**config.mk**
```make
export PLATFORM = ihp-sg13g2
export DESIGN_NAME = mm_tile_sched_flat
export DESIGN_NICKNAME = d
export VERILOG_FILES = /design/src/rtl/mm_tile_sched_pkg.sv /design/src/rtl/mm_tile_sched_if.sv /design/src/rtl/mm_tile_sched_tile_idx_counter.sv /design/src/rtl/mm_tile_sched.sv /design/src/flat_wrapper.sv
export SDC_FILE = /design/constraint.sdc
export NUM_CORES = 1
export LEC_CHECK = 0
export BUFFER_PORTS_ARGS = -buffer_cell sg13g2_buf_2
export CELL_PAD_IN_SITES_DETAIL_PLACEMENT = 2
export CELL_PAD_IN_SITES_GLOBAL_PLACEMENT = 2
export CORE_AREA = 20 20 83 86
export DETAILED_ROUTE_END_ITERATION = 6
export DIE_AREA = 0 0 103 106
export GPL_TIMING_DRIVEN = 0
export PLACE_DENSITY_LB_ADDON = 0.1
export SLEW_MARGIN = 20
export SYNTH_ARGS = -nofsm -noshare
export SYNTH_HDL_FRONTEND = slang
export SYNTH_SLANG_ARGS = --single-unit
```
**constraint.sdc**
```tcl
create_clock -name i_clk -period 1.2 [get_ports i_clk]
set_clock_uncertainty 0.1 [all_clocks]
set_input_delay 0.06 -clock i_clk [delete_from_list [all_inputs] [get_ports i_clk]]
set_output_delay 0.06 -clock i_clk [all_outputs]
set_load 0.03 [all_outputs]
```
**src/rtl/mm_tile_sched_pkg.sv**
```systemverilog
// Shared types and sizing helpers for the matrix-multiply tile scheduler.
package mm_tile_sched_pkg;

    typedef enum logic [2:0] {
        S_IDLE,
        S_LOAD,
        S_ISSUE,
        S_DRAIN,
        S_DONE
    } sched_state_e;

    function automatic int unsigned tile_cnt(input int unsigned dim, input int unsigned blk);
        return dim / blk;
    endfunction

    function automatic int unsigned idx_w(input int unsigned n);
        return (n > 1) ? $clog2(n) : 1;
    endfunction

    function automatic int unsigned max_u(input int unsigned a, input int unsigned b);
        return (a > b) ? a : b;
    endfunction

endpackage

```
**src/rtl/mm_tile_sched_if.sv**
```systemverilog
// Row-load / MAC-issue handshake bundle between the scheduler (master) and its environment (slave).
interface mm_tile_sched_if #(
    parameter int unsigned ROW_A      = 8,
    parameter int unsigned K_DIM      = 8,
    parameter int unsigned COL_W      = 8,
    parameter int unsigned BLOCK_SIZE = 2,
    parameter int unsigned CHUNK_SIZE = 4
);
    import mm_tile_sched_pkg::*;

    localparam int unsigned RW = idx_w(tile_cnt(ROW_A, BLOCK_SIZE));
    localparam int unsigned CW = idx_w(tile_cnt(COL_W, CHUNK_SIZE));
    localparam int unsigned KW = idx_w(tile_cnt(K_DIM, CHUNK_SIZE));

    logic          start;
    logic          row_valid;
    logic          row_ready;
    logic          buf_a_en;
    logic          buf_w_en;
    logic          slice_ready;
    logic          mac_en;
    logic          mac_first;
    logic          mac_last;
    logic [RW-1:0] tile_row;
    logic [CW-1:0] tile_col;
    logic [KW-1:0] k_idx;
    logic          busy;
    logic          done;

    modport master (
        input  start, row_valid, slice_ready,
        output row_ready, buf_a_en, buf_w_en, mac_en, mac_first, mac_last,
               tile_row, tile_col, k_idx, busy, done
    );

    modport slave (
        output start, row_valid, slice_ready,
        input  row_ready, buf_a_en, buf_w_en, mac_en, mac_first, mac_last,
               tile_row, tile_col, k_idx, busy, done
    );

endinterface

```
**src/rtl/mm_tile_sched_tile_idx_counter.sv**
```systemverilog
// Three-level nested wrap counter: k innermost, then column, then row, with last flags.
module tile_idx_counter
    import mm_tile_sched_pkg::*;
#(
    parameter int unsigned N_ROW = 4,
    parameter int unsigned N_COL = 2,
    parameter int unsigned N_K   = 2
) (
    input  logic                    i_clk,
    input  logic                    i_rst_n,
    input  logic                    i_clr,
    input  logic                    i_adv,
    output logic [idx_w(N_ROW)-1:0] o_row,
    output logic [idx_w(N_COL)-1:0] o_col,
    output logic [idx_w(N_K)-1:0]   o_k,
    output logic                    o_k_first,
    output logic                    o_k_last,
    output logic                    o_all_last
);
    localparam int unsigned RW = idx_w(N_ROW);
    localparam int unsigned CW = idx_w(N_COL);
    localparam int unsigned KW = idx_w(N_K);

    logic [RW-1:0] r_row;
    logic [CW-1:0] r_col;
    logic [KW-1:0] r_k;
    logic          w_row_last;
    logic          w_col_last;
    logic          w_k_last;

    assign w_row_last = (r_row == RW'(N_ROW - 1));
    assign w_col_last = (r_col == CW'(N_COL - 1));
    assign w_k_last   = (r_k == KW'(N_K - 1));

    assign o_row      = r_row;
    assign o_col      = r_col;
    assign o_k        = r_k;
    assign o_k_first  = (r_k == '0);
    assign o_k_last   = w_k_last;
    assign o_all_last = w_row_last && w_col_last && w_k_last;

    always_ff @(posedge i_clk or negedge i_rst_n) begin
        if (!i_rst_n) begin
            r_row <= '0;
            r_col <= '0;
            r_k   <= '0;
        end else if (i_clr) begin
            r_row <= '0;
            r_col <= '0;
            r_k   <= '0;
        end else if (i_adv) begin
            if (w_k_last) begin
                r_k <= '0;
                if (w_col_last) begin
                    r_col <= '0;
                    r_row <= w_row_last ? '0 : r_row + 1'b1;
                end else begin
                    r_col <= r_col + 1'b1;
                end
            end else begin
                r_k <= r_k + 1'b1;
            end
        end
    end

endmodule

```
**src/rtl/mm_tile_sched.sv**
```systemverilog
// Tile scheduler: loads A/W rows into reorder buffers, issues block pairs to MAC cores, drains.
// Optional SCHED_PERF_CNT_EN adds o_perf_cycles, a saturating start-to-done cycle counter.
module mm_tile_sched
    import mm_tile_sched_pkg::*;
#(
    parameter int unsigned ROW_A      = 8,
    parameter int unsigned K_DIM      = 8,
    parameter int unsigned COL_W      = 8,
    parameter int unsigned BLOCK_SIZE = 2,
    parameter int unsigned CHUNK_SIZE = 4,
    parameter int unsigned DRAIN_LAT  = 3
) (
    input  logic i_clk,
    input  logic i_rst_n,
    mm_tile_sched_if.master bus
`ifdef SCHED_PERF_CNT_EN
    ,
    output logic [31:0] o_perf_cycles
`endif
);
    localparam int unsigned N_ROW = tile_cnt(ROW_A, BLOCK_SIZE);
    localparam int unsigned N_COL = tile_cnt(COL_W, CHUNK_SIZE);
    localparam int unsigned N_K   = tile_cnt(K_DIM, CHUNK_SIZE);
    localparam int unsigned NROWS = max_u(ROW_A, K_DIM);
    localparam int unsigned RCW   = $clog2(NROWS + 1);
    localparam int unsigned DCW   = idx_w(DRAIN_LAT);

    sched_state_e r_state;
    sched_state_e w_state_nxt;
    logic [RCW-1:0] r_rows;
    logic [DCW-1:0] r_drain;
    logic           r_done;

    logic w_start;
    logic w_accept;
    logic w_row_ready;
    logic w_buf_a_en;
    logic w_buf_w_en;
    logic w_mac_en;
    logic w_busy;
    logic w_k_first;
    logic w_k_last;
    logic w_all_last;

    logic [idx_w(N_ROW)-1:0] w_row;
    logic [idx_w(N_COL)-1:0] w_col;
    logic [idx_w(N_K)-1:0]   w_k;

    tile_idx_counter #(
        .N_ROW (N_ROW),
        .N_COL (N_COL),
        .N_K   (N_K)
    ) u_idx (
        .i_clk      (i_clk),
        .i_rst_n    (i_rst_n),
        .i_clr      (w_start),
        .i_adv      (w_mac_en),
        .o_row      (w_row),
        .o_col      (w_col),
        .o_k        (w_k),
        .o_k_first  (w_k_first),
        .o_k_last   (w_k_last),
        .o_all_last (w_all_last)
    );

    always_comb begin
        w_state_nxt = r_state;
        w_start     = 1'b0;
        w_row_ready = 1'b0;
        w_accept    = 1'b0;
        w_buf_a_en  = 1'b0;
        w_buf_w_en  = 1'b0;
        w_mac_en    = 1'b0;
        w_busy      = 1'b0;
        case (r_state)
            S_IDLE, S_DONE: begin
                w_start = bus.start;
                if (bus.start) w_state_nxt = S_LOAD;
            end
            S_LOAD: begin
                w_busy      = 1'b1;
                w_row_ready = 1'b1;
                w_accept    = bus.row_valid;
                w_buf_a_en  = bus.row_valid && (r_rows < RCW'(ROW_A));
                w_buf_w_en  = bus.row_valid && (r_rows < RCW'(K_DIM));
                if (bus.row_valid && (r_rows == RCW'(NROWS - 1))) w_state_nxt = S_ISSUE;
            end
            S_ISSUE: begin
                w_busy   = 1'b1;
                w_mac_en = bus.slice_ready;
                if (bus.slice_ready && w_all_last) w_state_nxt = S_DRAIN;
            end
            S_DRAIN: begin
                w_busy = 1'b1;
                if (r_drain == DCW'(DRAIN_LAT - 1)) w_state_nxt = S_DONE;
            end
            default: w_state_nxt = S_IDLE;
        endcase
    end

    always_ff @(posedge i_clk or negedge i_rst_n) begin
        if (!i_rst_n) begin
            r_state <= S_IDLE;
            r_rows  <= '0;
            r_drain <= '0;
            r_done  <= 1'b0;
        end else begin
            r_state <= w_state_nxt;
            r_done  <= (r_state == S_DRAIN) && (w_state_nxt == S_DONE);
            if (w_start)       r_rows <= '0;
            else if (w_accept) r_rows <= r_rows + 1'b1;
            r_drain <= (r_state == S_DRAIN) ? r_drain + 1'b1 : '0;
        end
    end

`ifdef SCHED_PERF_CNT_EN
    logic [31:0] r_perf;

    always_ff @(posedge i_clk or negedge i_rst_n) begin
        if (!i_rst_n)                   r_perf <= '0;
        else if (w_start)               r_perf <= '0;
        else if (w_busy && r_perf != '1) r_perf <= r_perf + 1'b1;
    end

    assign o_perf_cycles = r_perf;
`endif

    assign bus.row_ready = w_row_ready;
    assign bus.buf_a_en  = w_buf_a_en;
    assign bus.buf_w_en  = w_buf_w_en;
    assign bus.mac_en    = w_mac_en;
    assign bus.mac_first = w_mac_en && w_k_first;
    assign bus.mac_last  = w_mac_en && w_k_last;
    assign bus.tile_row  = w_row;
    assign bus.tile_col  = w_col;
    assign bus.k_idx     = w_k;
    assign bus.busy      = w_busy;
    assign bus.done      = r_done;

endmodule
```
**src/flat_wrapper.sv**
```systemverilog
// flat-port wrapper written by rule: the top's interface ports become plain ports
module mm_tile_sched_flat import mm_tile_sched_pkg::*;
#(
    parameter int unsigned ROW_A      = 8,
    parameter int unsigned K_DIM      = 8,
    parameter int unsigned COL_W      = 8,
    parameter int unsigned BLOCK_SIZE = 2,
    parameter int unsigned CHUNK_SIZE = 4,
    parameter int unsigned DRAIN_LAT  = 3
)
  (i_clk, i_rst_n, bus_start, bus_row_valid, bus_slice_ready, bus_row_ready, bus_buf_a_en, bus_buf_w_en, bus_mac_en, bus_mac_first, bus_mac_last, bus_tile_row, bus_tile_col, bus_k_idx, bus_busy, bus_done);
  mm_tile_sched_if #(.ROW_A(ROW_A), .K_DIM(K_DIM), .COL_W(COL_W), .BLOCK_SIZE(BLOCK_SIZE), .CHUNK_SIZE(CHUNK_SIZE)) bus_i ();
  input  logic i_clk;
  input  logic i_rst_n;
  input wire logic [$bits(bus_i.start)-1:0] bus_start;
  input wire logic [$bits(bus_i.row_valid)-1:0] bus_row_valid;
  input wire logic [$bits(bus_i.slice_ready)-1:0] bus_slice_ready;
  output wire logic [$bits(bus_i.row_ready)-1:0] bus_row_ready;
  output wire logic [$bits(bus_i.buf_a_en)-1:0] bus_buf_a_en;
  output wire logic [$bits(bus_i.buf_w_en)-1:0] bus_buf_w_en;
  output wire logic [$bits(bus_i.mac_en)-1:0] bus_mac_en;
  output wire logic [$bits(bus_i.mac_first)-1:0] bus_mac_first;
  output wire logic [$bits(bus_i.mac_last)-1:0] bus_mac_last;
  output wire logic [$bits(bus_i.tile_row)-1:0] bus_tile_row;
  output wire logic [$bits(bus_i.tile_col)-1:0] bus_tile_col;
  output wire logic [$bits(bus_i.k_idx)-1:0] bus_k_idx;
  output wire logic [$bits(bus_i.busy)-1:0] bus_busy;
  output wire logic [$bits(bus_i.done)-1:0] bus_done;
  assign bus_i.start = bus_start;
  assign bus_i.row_valid = bus_row_valid;
  assign bus_i.slice_ready = bus_slice_ready;
  assign bus_row_ready = bus_i.row_ready;
  assign bus_buf_a_en = bus_i.buf_a_en;
  assign bus_buf_w_en = bus_i.buf_w_en;
  assign bus_mac_en = bus_i.mac_en;
  assign bus_mac_first = bus_i.mac_first;
  assign bus_mac_last = bus_i.mac_last;
  assign bus_tile_row = bus_i.tile_row;
  assign bus_tile_col = bus_i.tile_col;
  assign bus_k_idx = bus_i.k_idx;
  assign bus_busy = bus_i.busy;
  assign bus_done = bus_i.done;
  mm_tile_sched #(.ROW_A(ROW_A), .K_DIM(K_DIM), .COL_W(COL_W), .BLOCK_SIZE(BLOCK_SIZE), .CHUNK_SIZE(CHUNK_SIZE), .DRAIN_LAT(DRAIN_LAT)) u_core (.i_clk(i_clk), .i_rst_n(i_rst_n), .bus(bus_i));
endmodule
```
======== After elaboration in Yosys (flattened, before gate mapping) ========
Index checks and enable logic that the tools add are counted.
cells by class
  add/subtract/negate cells ............... 5
  magnitude comparators ................... 1
  equality and inequality tests ........... 8
  multiplexer cells ....................... 26
  bitwise logic cells ..................... 1
  reductions and logical operators ........ 17
operators with widths
  cell                                                              count
  1-bit two-way mux                                                 13
  2-bit two-way mux                                                 6
  3-bit two-way mux                                                 4
  3-bit case mux with 4 select lines                                1
  1-bit logical AND                                                 8
  4-bit two-way mux                                                 2
  2-bit nonzero test                                                4
  3-bit by 2-bit == test with 1-bit output (second input constant)  2
  3-bit == test (second input constant)                             2
  2-bit by 1-bit adder with 2-bit output (second input constant)    2
  4-bit by 1-bit adder with 4-bit output (second input constant)    1
  2-bit == test (second input constant)                             2
  4-bit by 3-bit == test with 1-bit output (second input constant)  1
  4-bit less-than comparator (second input constant)                1
  3-bit by 1-bit == test with 1-bit output (second input constant)  1
  3-bit logical NOT                                                 1
  3-bit AND reduction                                               1
  3-bit OR reduction                                                1
  1-bit adder (second input constant)                               2
  2-bit AND reduction                                               1
  2-bit OR reduction                                                1
  1-bit NOT                                                         1
word-level totals
  bits in registers ....................... 14
  input bits .............................. 5
  output and inout bits ................... 12
  logic and storage cells ................. 65

======== Logic depth before layout (Yosys ltp) ========
Gate-level depths: netlist of run 1.
  depth after elaboration ................. 8
  depth in mapped cells ................... 5
  mapped depth without buffers ............ 4

======== Hierarchy ========
From an unflattened synthesis of run 1, not the netlist that was laid out.
second synthesis, totals
  cells, all modules ...................... 73
  area, all modules ....................... 1262.8 um^2
modules (own cells, without submodules)
  module            instances  cells each  area each (um^2)  seq. area each (um^2)
  mm_tile_sched     1          55          925.3             489.9
  tile_idx_counter  1          18          337.5             196.0

======== Least setup slack after synthesis of run 1 ========
Ideal clock, no wire load.
  kind .................................... register -> output
  start point ............................. register u_core.r_state[1]
  end point ............................... output port bus_mac_first
  arrival ................................. 0.883 ns
  data required time ...................... 1.040 ns
  setup slack ............................. 0.157 ns
  stages on the path, launching flop included .. 4
  path buffers ............................ 0
  cell sequence ........................... dfrbpq_1 -> nor2b_2 -> and2_1 -> nor2b_1
on the way
  word-level cells in the longest chain between the ends .. 3
ends and longest elaborated chain
  element                                   RTL line              source
  start: declaration                        mm_tile_sched.sv:28   sched_state_e r_state;
  start signal: assignment                  mm_tile_sched.sv:108  r_state <= w_state_nxt;
  3-bit by 2-bit == test with 1-bit output  mm_tile_sched.sv:75   case (r_state)
  1-bit two-way mux                         mm_tile_sched.sv:75
  named net bus_mac_en                      flat_wrapper.sv:21    output wire logic [$bits(bus_i.mac_en)-1:0] bus_mac_en;
  1-bit logical AND                         mm_tile_sched.sv:132  assign bus.mac_first = w_mac_en && w_k_first;
  end: declaration                          flat_wrapper.sv:22    output wire logic [$bits(bus_i.mac_first)-1:0] bus_mac_first;
The timed path passes the listed nets, and every way through them passes these cells.

======== Final worst setup path of run 1 ========
  start point ............................. register u_core.r_state[2]
  end point ............................... output port bus_buf_w_en
on the way
  word-level cells in the longest chain between the ends .. 2
ends and longest elaborated chain
  element                                   RTL line             source
  3-bit by 1-bit == test with 1-bit output  mm_tile_sched.sv:75
  1-bit two-way mux                         mm_tile_sched.sv:75
  end: declaration                          flat_wrapper.sv:20   output wire logic [$bits(bus_i.buf_w_en)-1:0] bus_buf_w_en;
Every way passes these cells.

==> results of run 1 <==
==> report_power, final <==
part | internal, uW | switching [uW]
logic | 209 | 288
clock network | 50.5 | 91.7
registers | 808 | 89.1
==> worst paths after layout <==
kind                                             startpoint                                end  slack (ns)
worst min register to register  u_core.r_drain[0]$_DFF_PN0_        u_core.r_drain[0]$_DFF_PN0_        0.18
worst max-delay path            u_core.r_state[2]$_DFF_PN0_                       bus_buf_w_en        0.07
worst min-delay path                        bus_slice_ready        u_core.r_state[0]$_DFF_PN0_         0.1
min in group asynchronous                           i_rst_n        u_core.r_state[2]$_DFF_PN0_        0.16
worst max register to register  u_core.r_state[1]$_DFF_PN0_  u_core.u_idx.o_row[0]$_DFFE_PN0P_        0.10
max in group asynchronous                           i_rst_n          u_core.bus.done$_DFF_PN0_        0.75
==> sequential cells by signal, summed over array words and instances (netlist names) <==
register            cells
u_core.u_idx.o_k        1
u_core.r_drain          2
u_core.r_state          3
u_core.u_idx.o_col      1
u_core.u_idx.o_row      2
u_core.r_rows           4
u_core.bus.done         1
==> timing repair <==
action                     4_1_cts  5_1_grt
hold buffers                     1        0
gates resized for setup          1        3
setup buffers                    3        2
setup endpoints to repair        2        6
gates cloned                     0        0
hold endpoints to repair         1        0
pin swaps                        1        0
==> metal layers <==
metal	share of wire, %	vias to the layer above	track usage (%)	wire (microns)
Metal1	-	303	-	-
Metal2	49	249	7.72	1290
Metal3	50	4	6.32	1300
Metal4	0.92	0	0	24
Metal5	0	-	0	0
==> metrics by stage <==
| stage | total power (uW) | hold WS, ns | setup slack (ns) | cell area (sq um) |
|---|---|---|---|---|
| 2_1_floorplan | 1210 | 0.0570 | 0.157 | 1250 |
| 3_3_place_gp | 1350 | 0.154 | 0.148 | 1400 |
| 3_5_place_dp | 1380 | 0.163 | 0.0411 | 1420 |
| 4_1_cts | 1530 | 0.0860 | 0.0207 | 1480 |
| 5_1_grt | 1630 | 0.104 | -0.0237 | 1500 |
| 6_report | 1540 | 0.0968 | 0.0714 | 1500 |
==> critical path, cell delays in order, from the launching register on <==
cell and delay (ns):
dfrbpq_2 0.22, nand2b_2 0.13, nor3_2 0.13, nand2b_1 0.09
inv_1 0.05, buf_1 0.07, buf_2 0.11
==> kinds of logic after synthesis <==
group / Yosys count
AO/OA/AOI/OAI: 7
AND/OR/NAND/NOR: 36
XOR/XNOR: 6
flip-flops: 14
multiplexers: 1
buffers and inverters: 8
==> synthesized netlist by cell type, drive strengths merged <==
| master | count | area share, % |
|---|---|---|
| nand2b | 4 | 3.3 |
| nor2 | 12 | 7.3 |
| nand4 | 2 | 1.7 |
| xnor2 | 5 | 5.8 |
| nand2 | 3 | 1.7 |
| or3 | 1 | 1.0 |
| o21ai | 5 | 3.6 |
| mux2 | 1 | 1.5 |
| buf | 2 | 1.3 |
| nor4 | 2 | 1.7 |
| nand3b | 2 | 2.0 |
| inv | 6 | 2.6 |
| nand3 | 2 | 1.5 |
| nor2b | 4 | 3.5 |
| a21oi | 1 | 0.73 |
| and2 | 3 | 2.2 |
| dfrbpq | 14 | 55 |
| nor3 | 1 | 1.3 |
| xor2 | 1 | 1.2 |
| a221oi | 1 | 1.2 |
==> area by class of cell <==
cell class	count	share of cell area [%]
Inverter	6	2.17
Timing Repair Buffer	25	14.7
Clock buffer	3	1.81
Multi-Input combinational cell	50	34.3
Buffer	2	1.09
Sequential cell	14	46.0
==> metrics.yaml, run 1 <==
outcome: "finished clean"
setup_viol: 0
drive_gt1_share_pct: 29.0
vias_per_cell: 5.56
row_count: 16
cts.clk_slew.worst_paths_ns: 0.08
clock_path_buffers: 2
vdd_drop_max_mv: 5.69
post_drt_wl_per_cell_microns: 26.2
cts_tree: "done"
most-common-layout-cells: "buf_2 (21), nor2_1 (11), dfrbpq_1 (11), buf_1 (8), inv_1 (6)"
drv_fanout: 0
slew_headroom_pct: 90.2
synth.avg_cell_area_sq_um: 17.4
grt_pass1_wl_microns: 4060
numPortBuffers: 16
synthCells: 72
leakage_uw: 0.143
worstHoldPathType: "in -> reg"
drtPass1Iterations: 4
hold_path_depth: 4
tapCellCount: 0
start_kind: "flop"
drt_wl_total_microns: 2620
coreArea_sq_um: 3770
power_density_nw_per_um2: 1020
synth-seq-cells: 14
fp.dieW_microns: 103
synthesis.area_sq_um: 1250
post-route-util_pct: 39.9
root_buffer: "buf_2"
layout_commonest_cell: "buf_2"
ant_nets: 0
maxSlewViolCount: 0
antenna_found_initial: 0
drv_cap: 0
muxShareOfSynthArea_pct: 1.45
fillers: 265
cts_buffers: 3
synth_xor_area_share_pct: 6.97
place_congestion: 0.505
design.portCount: 17
ys_types: 24
dp_hpwl_microns: 1980
syn-num-nets: 77
synth_comb_area_leader: "simple AND/OR/NAND/NOR gates"
tns_ns: 0
start_util_pct: 33.1
die_y_microns: 106
fin_nets: 107
period_share_pct: 94.1
fmax_ghz: 0.886
diodes: 0
critical_path_required_ns: 1.04
min_period_ns: 1.13
die_area_sq_um: 10900
drc_errors: 0
tightest_slew_ns: 0.247
dp.cells: 91
grt_usage_pct: 3.47
r2r_cells: 5
yosysWarnings: 1
ys_seq_area_share_pct: 54.9
cts.htree.levels: 1
grt_pass1_vias: 670
cts.sinks: 14
grt_remaining_overflow: 0
synthSimpleGateAreaFrac_pct: 27.3
cp-end-kind: "output pin"
critical_path_class: "reg -> out"
insertion_delay_ns: 0.18
multi_input_area_sq_um: 515
syn_to_final_growth_pct: 20.3
grt_start_max_net_pins: 9
synth_compound_area_share_pct: 5.52
first_iter_violations: 19
stdcell_count: 100
cp.arrival_ns: 0.97
vias: 556
ff_latch_area_sq_um: 691
path_max_fanout: 4
hold_viol: 0
No activity file was read; power rests on OpenSTA's default activity.
==> run 2, diff against run 1 <==
Settings changed: CELL_PAD_IN_SITES_DETAIL_PLACEMENT 2 to 1.
==> metrics.yaml, run 2 (synthesized netlist as in run 1, its figures left out) <==
outcome: "finished clean"
start_kind: "flop"
design.portCount: 17
cts.sinks: 14
root_buffer: "buf_2"
first_iter_violations: 12
drv_cap: 0
tns_ns: 0
coreArea_sq_um: 3770
cts.htree.levels: 1
hold_viol: 0
min_delay_worst_endpoint: "u_core.u_idx.o_row[0]$_DFFE_PN0P_"
grt_remaining_overflow: 0
tightest_slew_ns: 0.245
critical_path_class: "reg -> out"
period_share_pct: 92.3
syn_to_final_growth_pct: 19.7
cts.clk_slew.worst_paths_ns: 0.07
worstReg2RegStart: "u_core.r_state[1]$_DFF_PN0_"
most-common-layout-cells: "buf_2 (21), nor2_1 (11), dfrbpq_1 (11), buf_1 (7), inv_1 (6)"
min_from: "bus_slice_ready"
grt_pass1_vias: 662
fillers: 274
power_density_nw_per_um2: 1010
metal2_length_microns: 1210
setup_viol: 0
place_area_sq_um: 1420
maxSlewViolCount: 0
crit_chain: "nand2b_2 -> nor3_2 -> nand2b_1 -> inv_1 -> buf_1 -> buf_2"
grt_start_max_net_pins: 9
cp.arrival_ns: 0.95
post_drt_wl_per_cell_microns: 24.5
cts_buffers: 3
rsz0062_at_grt: "yes"
r2r_slack_ns: 0.11
vias: 551
wl_metal4_microns: 6
min_period_ns: 1.11
cp-end-kind: "output pin"
place_congestion: 0.505
fmax_ghz: 0.903
ant_nets: 0
dp.cells: 91
largest_register_ffs: 4
top_register: "u_core.r_rows"
dr_wl_metal3_microns: 1210
holdWs_ns: 0.0908
tapCellCount: 0
dp_slack_ns: 0.0440
clock_path_buffers: 2
die_area_sq_um: 10900
numPortBuffers: 16
r2r_cells: 5
fin_nets: 106
drt_wl_total_microns: 2430
row_count: 16
dp_hpwl_microns: 1910
path_max_fanout: 5
antenna_found_initial: 0
critPathSlowestCell: "dfrbpq_2"
hold_path_depth: 4
cts_tree: "done"
stdcell_area_sq_um: 1500
drtPass1Iterations: 3
vias_per_cell: 5.57
drc_errors: 0
r2r_end: "u_core.u_idx.o_row[1]$_DFFE_PN0P_"
drv_fanout: 0
fp.dieW_microns: 103
layout_commonest_cell: "buf_2"
stdcell_count: 99
largestRegisters: "u_core.r_rows x4, u_core.r_state x3"
start_util_pct: 33.1
worst_slack_ns: 0.0928
drive_gt1_share_pct: 29.3
insertion_delay_ns: 0.17
grt_pass1_wl_microns: 4080
diodes: 0
slew_headroom_pct: 90.2
grt_usage_pct: 3.46
die_y_microns: 106
slowest_delay_ns: 0.22
leakage_uw: 0.140
vdd_drop_max_mv: 5.20
worstHoldPathType: "in -> reg"
critical_path_required_ns: 1.04
## run 2: changes by cell type in the layout (fill, tap and decap cells not counted), sizes merged
cell / change
buf: -1
## run 2: final cells by class
type	instances	area (sq um)	area share, %
Sequential cell	14	691	46.2
Buffer	2	16.3	1.09
Multi-Input combinational cell	50	515	34.4
Clock buffer	3	27.2	1.82
Inverter	6	32.7	2.18
Timing Repair Buffer	24	214	14.3
## run 2: critical path, delay by kind of cell, from the launching register on
kind                   cells  cell delay [ns]
flip-flops                 1             0.22
AND/OR/NAND/NOR            3             0.34
buffers and inverters      3             0.23
## run 2: metal layers
metal	global-route usage (%)	vias to the layer above	part of all wire [%]
Metal5	0	-	0
Metal4	0	0	0.25
Metal3	6.02	2	50
Metal2	8.09	248	50
Metal1	-	301	-
## run 2: where the power goes
group          switching, uW  internal, uW
sequential              88.1           808
clock                   88.6          50.4
combinational            280           203
## run 2: through the flow
step	utilization, %	total power (uW)
final	39.7	1520
after floorplan	-	1210
after global routing	39.7	1620
after detailed placement	37.5	1370
after CTS	39.5	1520
after global placement	37.0	1350
## run 2: timing repair
action	4_1_cts	5_1_grt
hold endpoints to repair	1	0
pin swaps	1	1
setup endpoints to repair	2	8
resized for setup	0	4
hold buffers	1	0
gates cloned	0	0
setup buffers	4	0
## run 2: worst max-delay path by stage
stage / slack [ns] / cells after the start / end / startpoint
global placement: 0.15 / 4 / u_core.u_idx.o_row[1]$_DFFE_PN0P_ / u_core.r_state[1]$_DFF_PN0_
finish: 0.09 / 6 / bus_buf_w_en / u_core.r_state[2]$_DFF_PN0_
floorplan: 0.16 / 3 / bus_mac_first / u_core.r_state[1]$_DFF_PN0_
global route: -0.02 / 6 / bus_buf_w_en / u_core.r_state[2]$_DFF_PN0_
detailed placement: 0.04 / 6 / u_core.r_rows[1]$_DFFE_PN0P_ / u_core.r_state[1]$_DFF_PN0_
CTS: 0.03 / 4 / bus_mac_first / u_core.r_state[1]$_DFF_PN0_
==> run 3, diff against run 2 <==
--- a/config.mk
+++ b/config.mk
@@ -10,5 +10,5 @@
 export CELL_PAD_IN_SITES_GLOBAL_PLACEMENT = 2
-export CORE_AREA = 20 20 83 86
+export CORE_AREA = 22 22 85 88
 export DETAILED_ROUTE_END_ITERATION = 6
-export DIE_AREA = 0 0 103 106
+export DIE_AREA = 0 0 107 110
 export GPL_TIMING_DRIVEN = 0
==> constraint.sdc (replaced) <==
create_clock -name i_clk -period 1.2 [get_ports i_clk]
set_clock_uncertainty 0.1 [all_clocks]
set_input_delay 0.12 -clock i_clk [delete_from_list [all_inputs] [get_ports i_clk]]
set_output_delay 0.12 -clock i_clk [all_outputs]
set_load 0.03 [all_outputs]
==> metrics.yaml, run 3 (synthesized netlist as in run 1, its figures left out) <==
outcome: "finished clean"
cts.clk_slew.worst_paths_ns: 0.08
dp.cells: 91
first_iter_violations: 14
coreArea_sq_um: 4040
slew_headroom_pct: 90.2
period_share_pct: 94.1
top_register: "u_core.r_rows"
grt_remaining_overflow: 0
grt_usage_pct: 3.18
worst_slack_ns: 0.0704
total_power_uw: 1550
setup_viol: 0
largestRegisters: "u_core.r_rows x4, u_core.r_state x3"
clkPwrFrac_pct: 9.4
post_drt_wl_per_cell_microns: 24.5
path_max_fanout: 4
p_sw_uw: 470
grt_pass1_vias: 613
layout_commonest_cell: "buf_2"
insertion_delay_ns: 0.18
die_area_sq_um: 11800
seqPwrFrac_pct: 57.0
stdcell_count: 103
tightest_slew_ns: 0.246
grt_pass1_wl_microns: 3950
fin_nets: 110
numPortBuffers: 16
critPathSlowestCell: "dfrbpq_2"
hold_viol: 0
vias: 560
drtPass1Iterations: 3
vdd_drop_max_mv: 12.6
tapCellCount: 0
ctsHoldBuffers: 0
root_buffer: "buf_2"
p_sw_share_pct: 30.3
start_util_pct: 30.9
cts.sinks: 14
place_congestion: 0.501
vias_per_cell: 5.44
die_y_microns: 110
dp_slack_ns: 0.0512
fmax_ghz: 0.885
drt_wl_total_microns: 2520
cp.arrival_ns: 0.91
holdWs_ns: 0.0375
worstHoldPathType: "in -> reg"
min_period_ns: 1.13
drive_gt1_share_pct: 32.0
critical_path_class: "reg -> out"
critical_path_required_ns: 0.98
drv_cap: 0
crit_chain: "nand2b_2 -> nor3_2 -> nand2b_1 -> inv_2 -> buf_1 -> buf_4"
maxSlewViolCount: 0
dp_hpwl_microns: 1870
slowest_delay_ns: 0.22
syn_to_final_growth_pct: 22.5
cp-end-kind: "output pin"
row_count: 17
start_kind: "flop"
p_int_uw: 1080
power_density_nw_per_um2: 1010
drc_errors: 0
drv_fanout: 0
ant_nets: 0
diodes: 0
cts_tree: "done"
cts.htree.levels: 1
clock_path_buffers: 2
antenna_found_initial: 0
pwr-share-comb_pct: 33.6
most-common-layout-cells: "buf_2 (21), nor2_1 (11), buf_1 (11), dfrbpq_1 (11)"
leakage_uw: 0.153
fp.dieW_microns: 107
post-route-util_pct: 37.9
cts_buffers: 3
grt_start_max_net_pins: 9
largest_register_ffs: 4
design.portCount: 17
-- run 3: what timing repair did --
| action | CTS | global route |
|---|---|---|
| endpoints found under the setup margin | 4 | 6 |
| resized for setup | 1 | 8 |
| setup buffers | 3 | 6 |
| pin swaps | 1 | 1 |
-- run 3: path summary, 6_finish.rpt --
path	start	to	slack, ns	cells past startpoint
max	u_core.r_state[2]$_DFF_PN0_	bus_buf_w_en	0.07	6
min in group asynchronous	i_rst_n	u_core.r_state[2]$_DFF_PN0_	0.22	2
max reg2reg	u_core.r_state[2]$_DFF_PN0_	u_core.u_idx.o_row[1]$_DFFE_PN0P_	0.12	6
min reg2reg	u_core.r_drain[0]$_DFF_PN0_	u_core.r_drain[0]$_DFF_PN0_	0.19	1
min	bus_start	u_core.r_state[2]$_DFF_PN0_	0.04	3
max in group asynchronous	i_rst_n	u_core.bus.done$_DFF_PN0_	0.70	2
-- run 3: power by group through the flow --
stage	registers (uW)	logic, uW	clock network, uW
final	886	522	146
after CTS	890	489	149
after global placement	900	452	0
after global routing	900	579	165
after floorplan	902	304	0
after detailed placement	903	465	0
-- run 3: metrics by stage --
step	TNS, ns	cell area (sq um)
after floorplan	0	1250
after global routing	-0.0139	1530
after CTS	0	1470
final	0	1530
after global placement	0	1400
after detailed placement	0	1420
-- run 3: cell type report --
cell class | instances | area (sq um)
timing repair buffer | 28 | 241
inverter | 6 | 34.5
fill | 297 | 2510
buffer | 2 | 16.3
clock buffer | 3 | 27.2
sequential | 14 | 691
multi-input combinational | 50 | 521
-- run 3: worst max-delay path: cells and delay by family (launching register included) --
| family | cells | cell delay [ns] |
|---|---|---|
| flip-flops | 1 | 0.22 |
| AND/OR/NAND/NOR | 3 | 0.31 |
| buffers and inverters | 3 | 0.20 |
-- run 3: metal layers --
| metal | track usage [%] | routed length, microns |
|---|---|---|
| Metal3 | 5.51 | 1230 |
| Metal5 | 0 | 0 |
| Metal2 | 7.39 | 1290 |
| Metal4 | 0 | 0 |
